==> config.mk <==
export PLATFORM = asap7
export DESIGN_NAME = nand4_sweep_ctrl
export DESIGN_NICKNAME = d
export VERILOG_FILES = /design/src/rtl/nand4_sweep_ctrl.sv
export SDC_FILE = /design/constraint.sdc
export NUM_CORES = 1
export LEC_CHECK = 0
export BUFFER_PORTS_ARGS = -buffer_cell BUFx2_ASAP7_75t_R
export CORE_ASPECT_RATIO = 0.5
export CORE_MARGIN = 1
export CORE_UTILIZATION = 57
export CORNER = BC
export CTS_CLUSTER_DIAMETER = 5
export CTS_CLUSTER_SIZE = 10
export DETAILED_ROUTE_END_ITERATION = 10
export MAX_ROUTING_LAYER = M5
export PLACE_DENSITY = 0.88
export SETUP_SLACK_MARGIN = 20.0
export SYNTH_ARGS = -nofsm -noshare
export SYNTH_HDL_FRONTEND = slang
export SYNTH_SLANG_ARGS = --single-unit
==> constraint.sdc <==
# times in ps, capacitances in fF
create_clock -name clk -period 280 [get_ports clk]
set_clock_uncertainty 5 [all_clocks]
set_input_delay 56 -clock clk [delete_from_list [all_inputs] [get_ports clk]]
set_output_delay 56 -clock clk [all_outputs]
set_load 3 [all_outputs]
==> src/rtl/nand4_sweep_ctrl.sv <==
// nand4_sweep_ctrl: steps a 4-bit vector through an external 4-input NAND.
// The sweep runs from lo to hi and wraps modulo 16. Each vector is held
// for SETTLE cycles and then y is sampled. The block counts the sampled
// ones and records the first vector where y differs from the ideal NAND.
module nand4_sweep_ctrl #(
   parameter int unsigned SETTLE = 1
) (
   input  logic       clk,
   input  logic       rst,
   input  logic       start,
   input  logic [3:0] lo,
   input  logic [3:0] hi,
   output logic [3:0] a_out,
   input  logic       y_in,
   output logic       busy,
   output logic       done,
   output logic [4:0] ones_cnt,
   output logic       err,
   output logic [3:0] err_vec
);

   typedef enum logic [1:0] {
      S_IDLE,
      S_WAIT,
      S_SAMPLE,
      S_DONE
   } state_t;

   localparam logic [3:0] SETTLE_LD = 4'(SETTLE);

   state_t     state_q, state_d;
   logic [3:0] a_q,     a_d;
   logic [3:0] hi_q,    hi_d;
   logic [3:0] cnt_q,   cnt_d;
   logic [4:0] ones_q,  ones_d;
   logic       err_q,   err_d;
   logic [3:0] errv_q,  errv_d;

   // State and datapath registers; reset clears everything without a clock.
   always_ff @(posedge clk or posedge rst) begin
      if (rst) begin
         state_q <= S_IDLE;
         a_q     <= '0;
         hi_q    <= '0;
         cnt_q   <= '0;
         ones_q  <= '0;
         err_q   <= 1'b0;
         errv_q  <= '0;
      end else begin
         state_q <= state_d;
         a_q     <= a_d;
         hi_q    <= hi_d;
         cnt_q   <= cnt_d;
         ones_q  <= ones_d;
         err_q   <= err_d;
         errv_q  <= errv_d;
      end
   end

   // Next-state logic. All results hold their values unless a state updates them.
   // lo is loaded straight into a_q, so only hi needs a separate latch.
   always_comb begin
      state_d = state_q;
      a_d     = a_q;
      hi_d    = hi_q;
      cnt_d   = cnt_q;
      ones_d  = ones_q;
      err_d   = err_q;
      errv_d  = errv_q;
      case (state_q)
         S_IDLE: begin
            if (start) begin
               hi_d    = hi;
               a_d     = lo;
               ones_d  = '0;
               err_d   = 1'b0;
               errv_d  = '0;
               cnt_d   = SETTLE_LD;
               state_d = S_WAIT;
            end
         end
         S_WAIT: begin
            if (cnt_q != '0) begin
               cnt_d = cnt_q - 4'd1;
            end
            if (cnt_q <= 4'd1) begin
               state_d = S_SAMPLE;
            end
         end
         S_SAMPLE: begin
            ones_d = ones_q + {4'b0000, y_in};
            if ((y_in != ~&a_q) && !err_q) begin
               err_d  = 1'b1;
               errv_d = a_q;
            end
            if (a_q == hi_q) begin
               state_d = S_DONE;
            end else begin
               a_d     = a_q + 4'd1;
               cnt_d   = SETTLE_LD;
               state_d = S_WAIT;
            end
         end
         S_DONE: begin
            state_d = S_IDLE;
         end
         default: begin
            state_d = S_IDLE;
         end
      endcase
   end

   // Status outputs are decoded from the state, so they follow an asynchronous reset at once.
   always_comb begin
      busy     = (state_q == S_WAIT) || (state_q == S_SAMPLE);
      done     = (state_q == S_DONE);
      a_out    = a_q;
      ones_cnt = ones_q;
      err      = err_q;
      err_vec  = errv_q;
   end

endmodule
### After elaboration in Yosys (flattened, before gate mapping)

Index checks and enable logic that the tools add are counted.

* flip-flop bits (word level): 24
* output and inout port bits: 16
* word-level logic and storage cells: 55

* $add $sub $neg: 3
* magnitude comparators: 1
* eq/ne operators: 10
* multiplexer cells: 19
* reductions and logical operators: 15

Operators with widths (number)
* two-way mux 4 bit: 7
* one-hot mux 4 bit (2 select lines): 2
* one-hot mux 4 bit (3 select lines): 1
* != test 2 bit, second input constant: 5
* one-hot mux 5 bit (2 select lines): 1
* one-hot mux 2 bit (4 select lines): 1
* AND reduction 4 bit: 2
* two-way mux 2 bit: 3
* AND reduction 2 bit: 3
* AND reduction 3 bit: 2
* adder 5 x 1 -> 5 bit: 1
* two-way mux 5 bit: 1
* adder 4 x 1 -> 4 bit, second input constant: 1
* equality test 2 bit, second input constant: 2
* equality test 4 bit: 1
* <= comparator 4 x 1 -> 1 bit, second input constant: 1
* nonzero test 4 bit: 1
* subtractor 4 x 1 -> 4 bit, second input constant: 1
* nonzero test 3 bit: 1
* equality test 2 x 1 -> 1 bit, second input constant: 1
* logical NOT 1 bit: 2
* logical NOT 2 bit: 1
* two-way mux 1 bit: 2
* one-hot mux 1 bit (2 select lines): 1
* other kinds (4): 4

### Depth between registers and ports, before layout

Gate-level depths: netlist of the first run.

* depth in word-level cells: 6
* mapped depth: 7
* gate-level depth less buffers: 4

### Worst setup path before layout of the first run

No wires, ideal clock.

* kind: reg-to-output
* from: reg state_q[1]
* to: out busy
* data arrival time: 132.9 ps
* required time: 219.0 ps
* setup slack: 86.1 ps
* stages on the path, launching flop included: 7
* path buffers: 3
* path through: DFFASRHQNx1 -> BUFx6f -> INVx1 -> BUFx3 -> NAND2x1 -> BUFx3 -> NAND2x1

* word-level cells in the longest chain between the ends: 2

Ends and longest elaborated chain
* from (decl): line 31 `state_t state_q, state_d;`
* from (signal assigned): line 50 `state_q <= state_d;`
* equality test 2 x 1 -> 1 bit or equality test 2 bit (tied branches): line 115 `busy = (state_q == S_WAIT) || (state_q == S_SAMPLE);`
* logical OR 1 bit (*): line 115
* to (decl): line 15 `output logic busy,`

Mark *: on every way between the ends. The rest lies on a longest branch, timed or not.

### Worst setup path in the final report of the first run

Same ends and word-level chain as after synthesis.

==> results of run 1 <==
## layout make-up
class	count	area share, %
Clock buffer	3	0.900
Inverter	24	4.32
Multi-Input combinational cell	92	40.2
Sequential cell	24	37.5
Tap cell	30	3.60
Tie cell	24	4.32
Timing Repair Buffer	30	9.18
## timing repair
item / CTS / global route
setup buffers: 0 / 2
endpoints found under the hold margin: 0 / 0
setup endpoints to repair: 0 / 1
hold buffers: 0 / 0
## worst max-delay path by stage
stage                                       from   end  slack, ps  cells past startpoint
final                     state_q[1]$_DFFE_PP0P_  busy         32                      4
after CTS                 state_q[0]$_DFFE_PP0P_  busy         28                      4
after global placement    state_q[0]$_DFFE_PP0P_  busy         72                      4
after detailed placement  state_q[0]$_DFFE_PP0P_  busy         69                      4
after global routing      state_q[1]$_DFFE_PP0P_  busy         25                      4
after floorplan           state_q[1]$_DFFE_PP0P_  busy         86                      6
## power by group through the flow
| stage | combinational (uW) | clock, uW | sequential, uW |
|---|---|---|---|
| after detailed placement | 373 | 0 | 261 |
| after global placement | 368 | 0 | 260 |
| after global routing | 405 | 54.3 | 256 |
| after floorplan | 384 | 0 | 217 |
| after CTS | 374 | 51.7 | 257 |
| final | 389 | 50.3 | 251 |
## registers in the layout, summed over array words and instances, names as in the netlist
register,cells
err_vec,4
ones_cnt,5
hi_q,4
a_out,4
state_q,2
cnt_q,4
err,1
## worst max-delay path, delay by kind of cell (launching register included)
family | cells | cell delay [ps]
flops | 1 | 64
simple gates | 2 | 32
buf+inv | 2 | 55
## stage by stage
step / total power [uW] / cells / instance area (um2)
floorplan: 601 / 175 / 22.0
global placement: 628 / 222 / 23.9
detailed placement: 634 / 222 / 23.9
CTS: 683 / 225 / 24.1
global route: 715 / 227 / 24.3
finish: 690 / 227 / 24.3
## metal layers
metal	track usage (%)	part of all wire [%]	up-vias
M7	-	0	-
M6	-	0	0
M5	2.35	4.3	0
M4	2.13	9.2	22
M3	13.4	49	117
M2	16.3	37	822
M1	-	-	579
## cell usage in the layout (no fill, tap or decap), types with 6 or more instances in the layout
| cell | netlist | routed |
|---|---|---|
| AND2x2 | 6 | 6 |
| AND3x1 | 10 | 10 |
| AND4x1 | 8 | 8 |
| AO21x1 | 12 | 12 |
| BUFx2 | 4 | 30 |
| DFFASRHQNx1 | 24 | 24 |
| INVx1 | 24 | 24 |
| NAND2x1 | 10 | 10 |
| OA21x2 | 6 | 6 |
| OAI22x1 | 6 | 6 |
| TIEHIx1 | 1 | 24 |
## logic make-up after synthesis
group	after synthesis
AOI/OAI and AO/OA	35
xor gates and xnor gates	6
buffers and inverters	35
DFF	24
other	1
and+or+nand+nor	51
==> impl_metrics.csv, run 1 <==
group,metric,value,unit
run_status,status,"completed",
clocking,clock_latency,36,ps
detailed_routing,postRouteAntennaNets,0,
worst_setup_path,worstSetupEndpointType,"output port",
global_routing,grt_pass1_wl,616,um
power_and_ir_drop,leakage,0.0116,uW
timing,finalWorstSetupSlack,32.0,ps
floorplan,ios,28,
detailed_routing,drtIter0Drc,32,
worst_setup_path,r2r_end,"hi_q[0]$_DFFE_PP0P_",
floorplan,core,34.6,um2
power_and_ir_drop,power.internal,379,uW
synth,ys_ff_latch,24,
worst_setup_path,path_cells,"INVx1, NAND2x1, NAND2x1, BUFx2",
place,dp_hpwl,286,um
detailed_routing,wl_m4,34,um
final_layout,nFillCells,193,
power_and_ir_drop,share_seq_of_total_power,36.4,%
timing,hold_ws,25.9,ps
synth,syn_area,21.0,um2
job,maxCapViolCount,0,
worst_setup_path,cp_data_required_time,219,ps
synth,ys_warn_count,1,
timing,maxSlewViolCount,0,
global_routing,grt_max_degree,25,
synth,synth.area.top_cells,"DFFASRHQNx1 (43%), AO21x1 (5.0%), INVx1 (5.0%), AND3x1 (4.2%), NAND2x1 (4.2%)",
synth,synthTopCellsByCount,"DFFASRHQNx1 (24), INVx1 (24), AO21x1 (12), AND3x1 (10), NAND2x1 (10)",
timing,post-route-min-period,248,ps
timing,timing.final.crit_share,88.6,%
detailed_routing,vias,1540,
clocking,cts-root-buf,"BUFx2",
worst_setup_path,path_class,"flip-flop to output port",
worst_hold_path,hold_depth,3,
detailed_routing,first_pass_iters,4,
global_routing,grt.total_usage,9.09,%
final_layout,nNetsFinal,211,
place,io_buffers,27,
clocking,cts_sinks,24,
clocking,cts_buffer_depth,2,
clocking,cts_tree,"built",
global_routing,grt_pass1_vias,1380,
clocking,h-tree-depth,1,
synth,synth_compound_gate_area_share,18.6,%
timing,final-hold-violation-count,0,
place,routabilityCongestion,0.589,
detailed_routing,wl_per_cell,1.63,um
final_layout,seqCellArea,9.10,um2
timing,worst_pin_slew,151,ps
worst_setup_path,ff2ff_setup_slack,75,ps
worst_setup_path,crit_path_frequent_cell,"NAND2x1",
worst_hold_path,min_to,"a_out[2]$_DFFE_PP0P_",
detailed_routing,drc,0,
clocking,ctsResizeCount,0,
floorplan,die_y,6.30,um
detailed_routing,wirelength,369,um
worst_hold_path,hold_path_class,"input pin to flip-flop",
worst_setup_path,cp_max_fo,11,
detailed_routing,wl_m2,137,um
detailed_routing,vias_per_cell,6.78,
floorplan,die_w,10.6,um
clocking,clk_pin_slew,28,ps
timing,setup_tns,0,ps
worst_setup_path,r2r-start,"state_q[1]$_DFFE_PP0P_",
timing,maxSlewHeadroom,52.9,%
place,post-place-ws,69.5,ps
final_layout,multi_input_area,9.77,um2
timing,fmax,4030,MHz
power_and_ir_drop,p_sw_share,45.1,%
synth,synthAdderAreaFrac,0,%
synth,synth_area_per_cell,0.138,um2
final_layout,drive_above_1_share,28.4,%
worst_setup_path,r2r_cells,4,
synth,synth_flop_cell,"DFFASRHQNx1",
synth,yosysTopAreaCellShare,43.2,%
power_and_ir_drop,p_clk_share,7.3,%
worst_setup_path,cpPeakStageDelay,64,ps
worst_setup_path,arrival,187,ps
power_and_ir_drop,ir_worst_vdd,5.69,mV
floorplan,rows,15,
clocking,cts_buffers,3,
final_layout,synthToLayoutAreaGrowth,15.5,%
synth,yosys.cell_types.count,29,
synth,syn-instance-count,152,
power_and_ir_drop,p_per_area,28400,nW/um2
synth,synthArstFlopShare,100,%
timing,setup_viol,0,
synth,netlist.top_cell.by_area,"DFFASRHQNx1",
synth,yosys.area_share.simple,23.1,%
synth,synth_xor_area_share,4.71,%
timing,rsz0062_at_grt,"false",
floorplan,start_util,60.9,%
power_and_ir_drop,p_sw,311,uW
worst_setup_path,cp_slowest_cell,"DFFASRHQNx1",
worst_setup_path,worst_setup_path_start_kind,"flip-flop",
global_routing,grt_overflow,0,
floorplan,dieArea,66.7,um2
power_and_ir_drop,pwr-share-comb,56.3,%
final_layout,final_core_util,70.3,%
final_layout,n_antenna_cell,0,
detailed_routing,dr_wl_m3,180,um
synth,synth_comb_area_leader,"simple AND/OR/NAND/NOR gates",
synth,synth_seq_area_share,43.2,%
worst_hold_path,worstHoldStart,"lo[2]",
(Power assumes the default switching activity.)
==> inputs of run 2 (changes only) <==
--- a/config.mk
+++ b/config.mk
@@ -8,5 +8,7 @@
 export BUFFER_PORTS_ARGS = -buffer_cell BUFx2_ASAP7_75t_R
+export CELL_PAD_IN_SITES_DETAIL_PLACEMENT = 0
+export CELL_PAD_IN_SITES_GLOBAL_PLACEMENT = 1
 export CORE_ASPECT_RATIO = 0.5
 export CORE_MARGIN = 1
-export CORE_UTILIZATION = 57
+export CORE_UTILIZATION = 48
 export CORNER = BC
@@ -15,4 +17,5 @@
 export DETAILED_ROUTE_END_ITERATION = 10
+export GPL_ROUTABILITY_DRIVEN = 1
 export MAX_ROUTING_LAYER = M5
-export PLACE_DENSITY = 0.88
+export PLACE_DENSITY = 0.92
 export SETUP_SLACK_MARGIN = 20.0
--- a/constraint.sdc
+++ b/constraint.sdc
@@ -5,2 +5,2 @@
 set_output_delay 56 -clock clk [all_outputs]
-set_load 3 [all_outputs]
+set_load 5 [all_outputs]
==> run 2 against run 1 <==
Via count fell by 2.7%; utilization fell by 13 points; clock power rose by 39%; non-clock buffer count fell by 1; global-route usage fell by 0.88 points; wire length rose by 2.7%; first-iteration DRC count rose by 22%.
==> impl_metrics.csv, run 2 (same netlist as run 1, synthesis figures left out) <==
group,metric,value,unit
worst_setup_path,r2r-start,"a_out[1]$_DFFE_PP0P_",
floorplan,die_y,6.68,um
detailed_routing,drc,0,
floorplan,dieArea,75.9,um2
global_routing,grt_max_degree,25,
power_and_ir_drop,leakage,0.0117,uW
timing,post-route-min-period,238,ps
detailed_routing,wl_m4,33,um
global_routing,grt_pass1_vias,1360,
worst_setup_path,cp_slowest_cell,"DFFASRHQNx1",
clocking,cts-root-buf,"BUFx2",
clocking,clock_latency,36,ps
final_layout,postLayoutCellArea,24.5,um2
detailed_routing,vias,1498,
place,routabilityCongestion,0.586,
final_layout,layout_commonest_cell,"BUFx2",
timing,maxSlewViolCount,0,
clocking,cts_buffer_depth,2,
final_layout,final_core_util,57.5,%
worst_setup_path,startpoint,"state_q[1]$_DFFE_PP0P_",
run_status,status,"completed",
global_routing,grt_pass1_wl,609,um
global_routing,grt_busiest_layer,"M2",
floorplan,ios,28,
place,dp_hpwl,288,um
final_layout,largest_register_ffs,5,
worst_setup_path,cp_max_fo,11,
worst_setup_path,worst_setup_path_start_kind,"flip-flop",
worst_setup_path,ff2ff_setup_slack,76,ps
job,maxCapViolCount,0,
global_routing,grt.total_usage,8.20,%
final_layout,layout_common_cells,"BUFx2 (30), DFFASRHQNx1 (24), TIEHIx1 (24)",
timing,maxSlewHeadroom,52.5,%
final_layout,n_antenna_cell,0,
detailed_routing,dr_wl_m3,175,um
timing,rsz0062_at_grt,"false",
place,placed_cell_area,24.0,um2
worst_setup_path,worstSetupEndpointType,"output port",
worst_setup_path,path_cells,"INVx2, NAND2x1, NAND2x1, BUFx2",
timing,fmax,4210,MHz
timing,timing.final.crit_share,84.9,%
detailed_routing,wl_m2,156,um
worst_hold_path,hold_path_class,"input pin to flip-flop",
timing,setup_tns,0,ps
floorplan,die_w,11.4,um
worst_setup_path,cpPeakStageDelay,66,ps
power_and_ir_drop,ir_worst_vdd,7.03,mV
detailed_routing,vias_per_cell,6.48,
worst_setup_path,arrival,177,ps
worst_hold_path,worstHoldStart,"lo[2]",
detailed_routing,wl_per_cell,1.64,um
detailed_routing,wirelength,379,um
global_routing,grt_overflow,0,
final_layout,drive_above_1_share,28.9,%
final_layout,synthToLayoutAreaGrowth,16.5,%
clocking,cts_tree,"built",
global_routing,grt.m2_usage,14.6,%
global_routing,grtUsagem4,1.95,%
detailed_routing,first_pass_iters,4,
power_and_ir_drop,p_per_area,29800,nW/um2
timing,worst_pin_slew,152,ps
worst_setup_path,cp_data_required_time,219,ps
place,io_buffers,27,
final_layout,nNetsFinal,210,
timing,finalWorstSetupSlack,42.3,ps
worst_setup_path,crit_path_frequent_cell,"NAND2x1",
clocking,clk_pin_slew,30,ps
floorplan,start_util,49.4,%
detailed_routing,postRouteAntennaNets,0,
timing,setup_viol,0,
clocking,h-tree-depth,1,
global_routing,use_m3,12.6,%
place,post-place-ws,64.4,ps
floorplan,core,42.6,um2
worst_setup_path,path_class,"flip-flop to output port",
timing,final-hold-violation-count,0,
detailed_routing,drtIter0Drc,39,
clocking,cts_buffers,3,
clocking,cts_sinks,24,
floorplan,rows,17,
==> run 2: cell count changes in the layout (fill, tap and decap cells not counted) <==
| cell | change |
|---|---|
| BUFx3 | -1 |
| INVx1 | -1 |
| BUFx8 | +1 |
| INVx2 | +1 |
==> run 2: worst paths after layout <==
| check | cells past startpoint | end |
|---|---|---|
| max | 4 | busy |
| min | 3 | a_out[2]$_DFFE_PP0P_ |
| max reg2reg | 4 | a_out[0]$_DFFE_PP0P_ |
| min reg2reg | 1 | ones_cnt[2]$_DFFE_PP0P_ |
| max in group asynchronous | 2 | cnt_q[3]$_DFFE_PP0P_ |
| min in group asynchronous | 2 | err_vec[1]$_DFFE_PP0P_ |
==> run 2: timing repair <==
action	4_1_cts	5_1_grt
setup buffers	1	0
hold buffers	0	0
setup endpoints to repair	1	1
gates resized for setup	0	1
==> run 2: through the flow <==
step | cells | hold slack (ps) | total power [uW]
after floorplan | 175 | 34.9 | 625
after global placement | 226 | 35.8 | 655
after detailed placement | 226 | 36.6 | 660
after CTS | 231 | 25.1 | 732
after global routing | 231 | 24.1 | 756
final | 231 | 25.4 | 731
==> run 2: final cells by class <==
cell class | count | area [um2]
well taps | 34 | 0.991
tie cells | 24 | 1.05
clock buffers | 4 | 0.394
flip-flops and latches | 24 | 9.10
repair buffers | 29 | 2.14
fillers | 233 | 18.1
inverters | 24 | 1.06
multi-input cells | 92 | 9.77
==> run 2: power by group <==
| part | internal [uW] | switching [uW] |
|---|---|---|
| Combinational | 180 | 230 |
| Clock | 30.8 | 39.3 |
| Sequential | 182 | 68.5 |
| Total | 393 | 338 |
==> run 2: per-layer routing <==
metal	part of all wire (%)	vias up
M7	0	-
M6	0	0
M2	41	807
M3	46	97
M4	8.7	16
M5	3.4	0
M1	-	578
==> run 2: worst max-delay path: cells and delay by family (launching register included) <==
kind	cells	cell delay (ps)
DFF	1	66
buffers and inverters	2	46
and+or+nand+nor	2	28
==> inputs of run 3 (changes only) <==
ABC_AREA = 1   (was not set)
CORE_UTILIZATION = 41   (was 48)
PLACE_DENSITY = 0.83   (was 0.92)
clock period = 210 ps   (was 280 ps; I/O delays follow)
==> run 3 against run 2 <==
Area after synthesis increased by 14%; wire length increased by 15%; critical path depth increased by 1; non-clock buffer count increased by 19; clock-buffer cell count unchanged; hold slack got worse by 19 ps; worst setup slack got worse by 31 ps; synthesized cell count increased by 16%; cell count increased by 22%; sequential share of layout area decreased by 6.8 points; die area increased by 25%; combinational power increased by 120%; critical endpoint unchanged; largest power group unchanged; highest routed layer unchanged.
==> impl_metrics.csv, run 3 <==
group,metric,value,unit
synth,synth_seq_area_share,38.0,%
floorplan,core,55.1,um2
clocking,cts_sinks,24,
power_and_ir_drop,leakage,0.0157,uW
floorplan,rows,19,
synth,netlist.top_cell.by_area,"DFFASRHQNx1",
detailed_routing,wirelength,437,um
power_and_ir_drop,p_sw_share,47.6,%
detailed_routing,wl_per_cell,1.55,um
timing,setup_tns,0,ps
place,routabilityCongestion,0.597,
floorplan,die_w,12.8,um
worst_setup_path,cp_data_required_time,163,ps
synth,synth_flop_cell,"DFFASRHQNx1",
global_routing,grt_pass1_wl,714,um
timing,maxSlewHeadroom,79.6,%
final_layout,largest_register_ffs,5,
power_and_ir_drop,p_total,1340,uW
global_routing,grt_overflow,0,
timing,fmax,5030,MHz
detailed_routing,wl_m4,29,um
global_routing,grt_max_degree,15,
worst_setup_path,worstSetupEndpointType,"output port",
floorplan,ios,28,
power_and_ir_drop,pwr-share-comb,67.6,%
timing,post-route-min-period,199,ps
timing,rsz0062_at_grt,"true",
worst_hold_path,hold_path_class,"input pin to async pin",
clocking,clock_latency,41,ps
detailed_routing,first_pass_iters,2,
synth,synth.most_common_cell,"INVx1",
global_routing,grt_pass1_vias,1603,
floorplan,start_util,43.4,%
detailed_routing,drtIter0Drc,31,
synth,synth.area.top_cells,"DFFASRHQNx1 (38%), NAND3x1 (7.4%), OAI21x1 (7.3%), NOR2x1 (5.9%), NAND2x1 (5.1%)",
synth,synth_area_per_cell,0.136,um2
clocking,cts_buffer_depth,2,
synth,yosys.cell_types.count,27,
detailed_routing,drc,0,
detailed_routing,dr_wl_m3,216,um
timing,worst_pin_slew,65.4,ps
timing,timing.final.crit_share,94.7,%
power_and_ir_drop,p_per_area,44700,nW/um2
power_and_ir_drop,power.internal,705,uW
detailed_routing,vias,1650,
synth,syn-instance-count,176,
clocking,h-tree-depth,1,
worst_setup_path,worst_setup_path_start_kind,"flip-flop",
run_status,status,"completed",
clocking,cts_buffers,3,
timing,final-hold-violation-count,0,
worst_setup_path,path_cells,"BUFx6f, NOR2x2, INVx3, NAND2x1, BUFx3",
synth,synthTopCellsByCount,"INVx1 (26), DFFASRHQNx1 (24), NOR2x1 (16), OAI21x1 (15), NAND2x1 (14)",
worst_setup_path,cpPeakStageDelay,50,ps
clocking,clk_pin_slew,21,ps
worst_setup_path,cp_slowest_cell,"DFFASRHQNx1",
job,maxCapViolCount,0,
place,dp_hpwl,347,um
final_layout,n_antenna_cell,0,
power_and_ir_drop,share_seq_of_total_power,24.3,%
place,place_inst,264,
final_layout,layout_common_cells,"DFFASRHQNx1 (24), TIEHIx1 (24), BUFx2 (24)",
synth,ys_ff_latch,24,
synth,synthArstFlopShare,100,%
place,io_buffers,27,
clocking,cts-root-buf,"BUFx4",
global_routing,grt.total_usage,7.83,%
detailed_routing,postRouteAntennaNets,0,
worst_setup_path,arrival,152,ps
power_and_ir_drop,p_sw,639,uW
timing,maxSlewViolCount,0,
final_layout,final_cells,282,
detailed_routing,vias_per_cell,5.85,
timing,setup_viol,0,
worst_setup_path,cp_max_fo,4,
floorplan,dieArea,94.8,um2
power_and_ir_drop,p_clk_share,8.2,%
final_layout,final_core_util,54.5,%
worst_setup_path,path_class,"flip-flop to output port",
worst_setup_path,r2r_cells,9,
synth,yosysTopAreaCellShare,38.0,%
final_layout,drive_above_1_share,36.1,%
final_layout,nNetsFinal,257,
synth,syn_area,23.9,um2
final_layout,synthToLayoutAreaGrowth,25.6,%
floorplan,die_y,7.40,um
synth,ys_warn_count,1,
detailed_routing,wl_m2,170,um
power_and_ir_drop,ir_worst_vdd,16.0,mV
clocking,cts_tree,"built",
-- run 3: changes by cell type after synthesis, moves of 4 or more --
| cell | change |
|---|---|
| NAND2x2 | +4 |
| INVx2 | +5 |
| AND2x2 | -4 |
| NAND2x1 | +4 |
| NAND3x1 | +10 |
| NOR2x1 | +11 |
| AND4x1 | -8 |
| OA211x2 | -4 |
| OAI21x1 | +15 |
| OAI22x1 | -6 |
-- run 3: power by group through the flow --
stage / clock network, uW / logic [uW] / registers [uW]
floorplan: 0 / 716 / 318
global placement: 0 / 782 / 345
detailed placement: 0 / 787 / 346
CTS: 111 / 869 / 334
global route: 115 / 944 / 332
finish: 110 / 908 / 326
-- run 3: repair_timing --
item / CTS / global route
hold buffers: 0 / 0
setup buffers: 10 / 4
resized for setup: 10 / 5
pin swaps: 1 / 1
cloned: 0 / 0
setup endpoints to repair: 7 / 21
-- run 3: final timing paths --
kind | from | slack [ps] | endpoint
min in group clk | hi[0] | 7 | hi_q[0]$_DFFE_PP0P_
worst max-delay path | state_q[0]$_DFFE_PP0P_ | 11 | busy
worst max register to register | state_q[1]$_DFFE_PP0P_ | 23 | cnt_q[3]$_DFFE_PP0P_
max in group asynchronous | rst | 140 | ones_cnt[0]$_DFFE_PP0P_
worst min register to register | ones_cnt[4]$_DFFE_PP0P_ | 33 | ones_cnt[4]$_DFFE_PP0P_
worst min-delay path | rst | 6 | err_vec[2]$_DFFE_PP0P_
-- run 3: per-layer routing --
layer	vias to the layer above	global-route usage, %	part of all wire (%)
M1	669	-	-
M2	899	12.6	39
M3	59	13.1	49
M4	23	1.64	6.6
M5	0	1.86	4.8
M6	0	-	0
M7	-	-	0
-- run 3: through the flow --
step           cell area [um2]  hold WS (ps)  setup slack, ps
4_1_cts                   29.5          7.17             9.74
5_1_grt                   30.0          6.25             4.74
3_5_place_dp              27.8          33.3             17.9
3_3_place_gp              27.8          32.8             20.1
6_report                  30.0          5.89             11.2
2_1_floorplan             24.9          31.9             28.6
-- run 3: worst max-delay path: cells and delay by family, from the launching register on --
family                 cells  cell delay, ps
flip-flops                 1              50
AND/OR/NAND/NOR            2              18
buffers and inverters      3              41
-- run 3: kinds of logic (layout without fill, tap and decap cells) --
group	count (synthesis)	after routing	share of synthesized area, %
other	1	24	0.183
buffers and inverters	40	85	10.2
DFF	24	24	38.0
and+or+nand+nor	59	59	26.6
xor gates and xnor gates	9	9	6.09
AOI/OAI and AO/OA	43	43	19.0
-- run 3: cell type report --
class                   instances  area, um2
multi-input cells             111       12.6
tie cells                      24       1.05
clock buffers                   4      0.481
fillers                       306       25.1
flip-flops and latches         24       9.10
inverters                      33       1.75
well taps                      38       1.11
repair buffers                 48       3.99
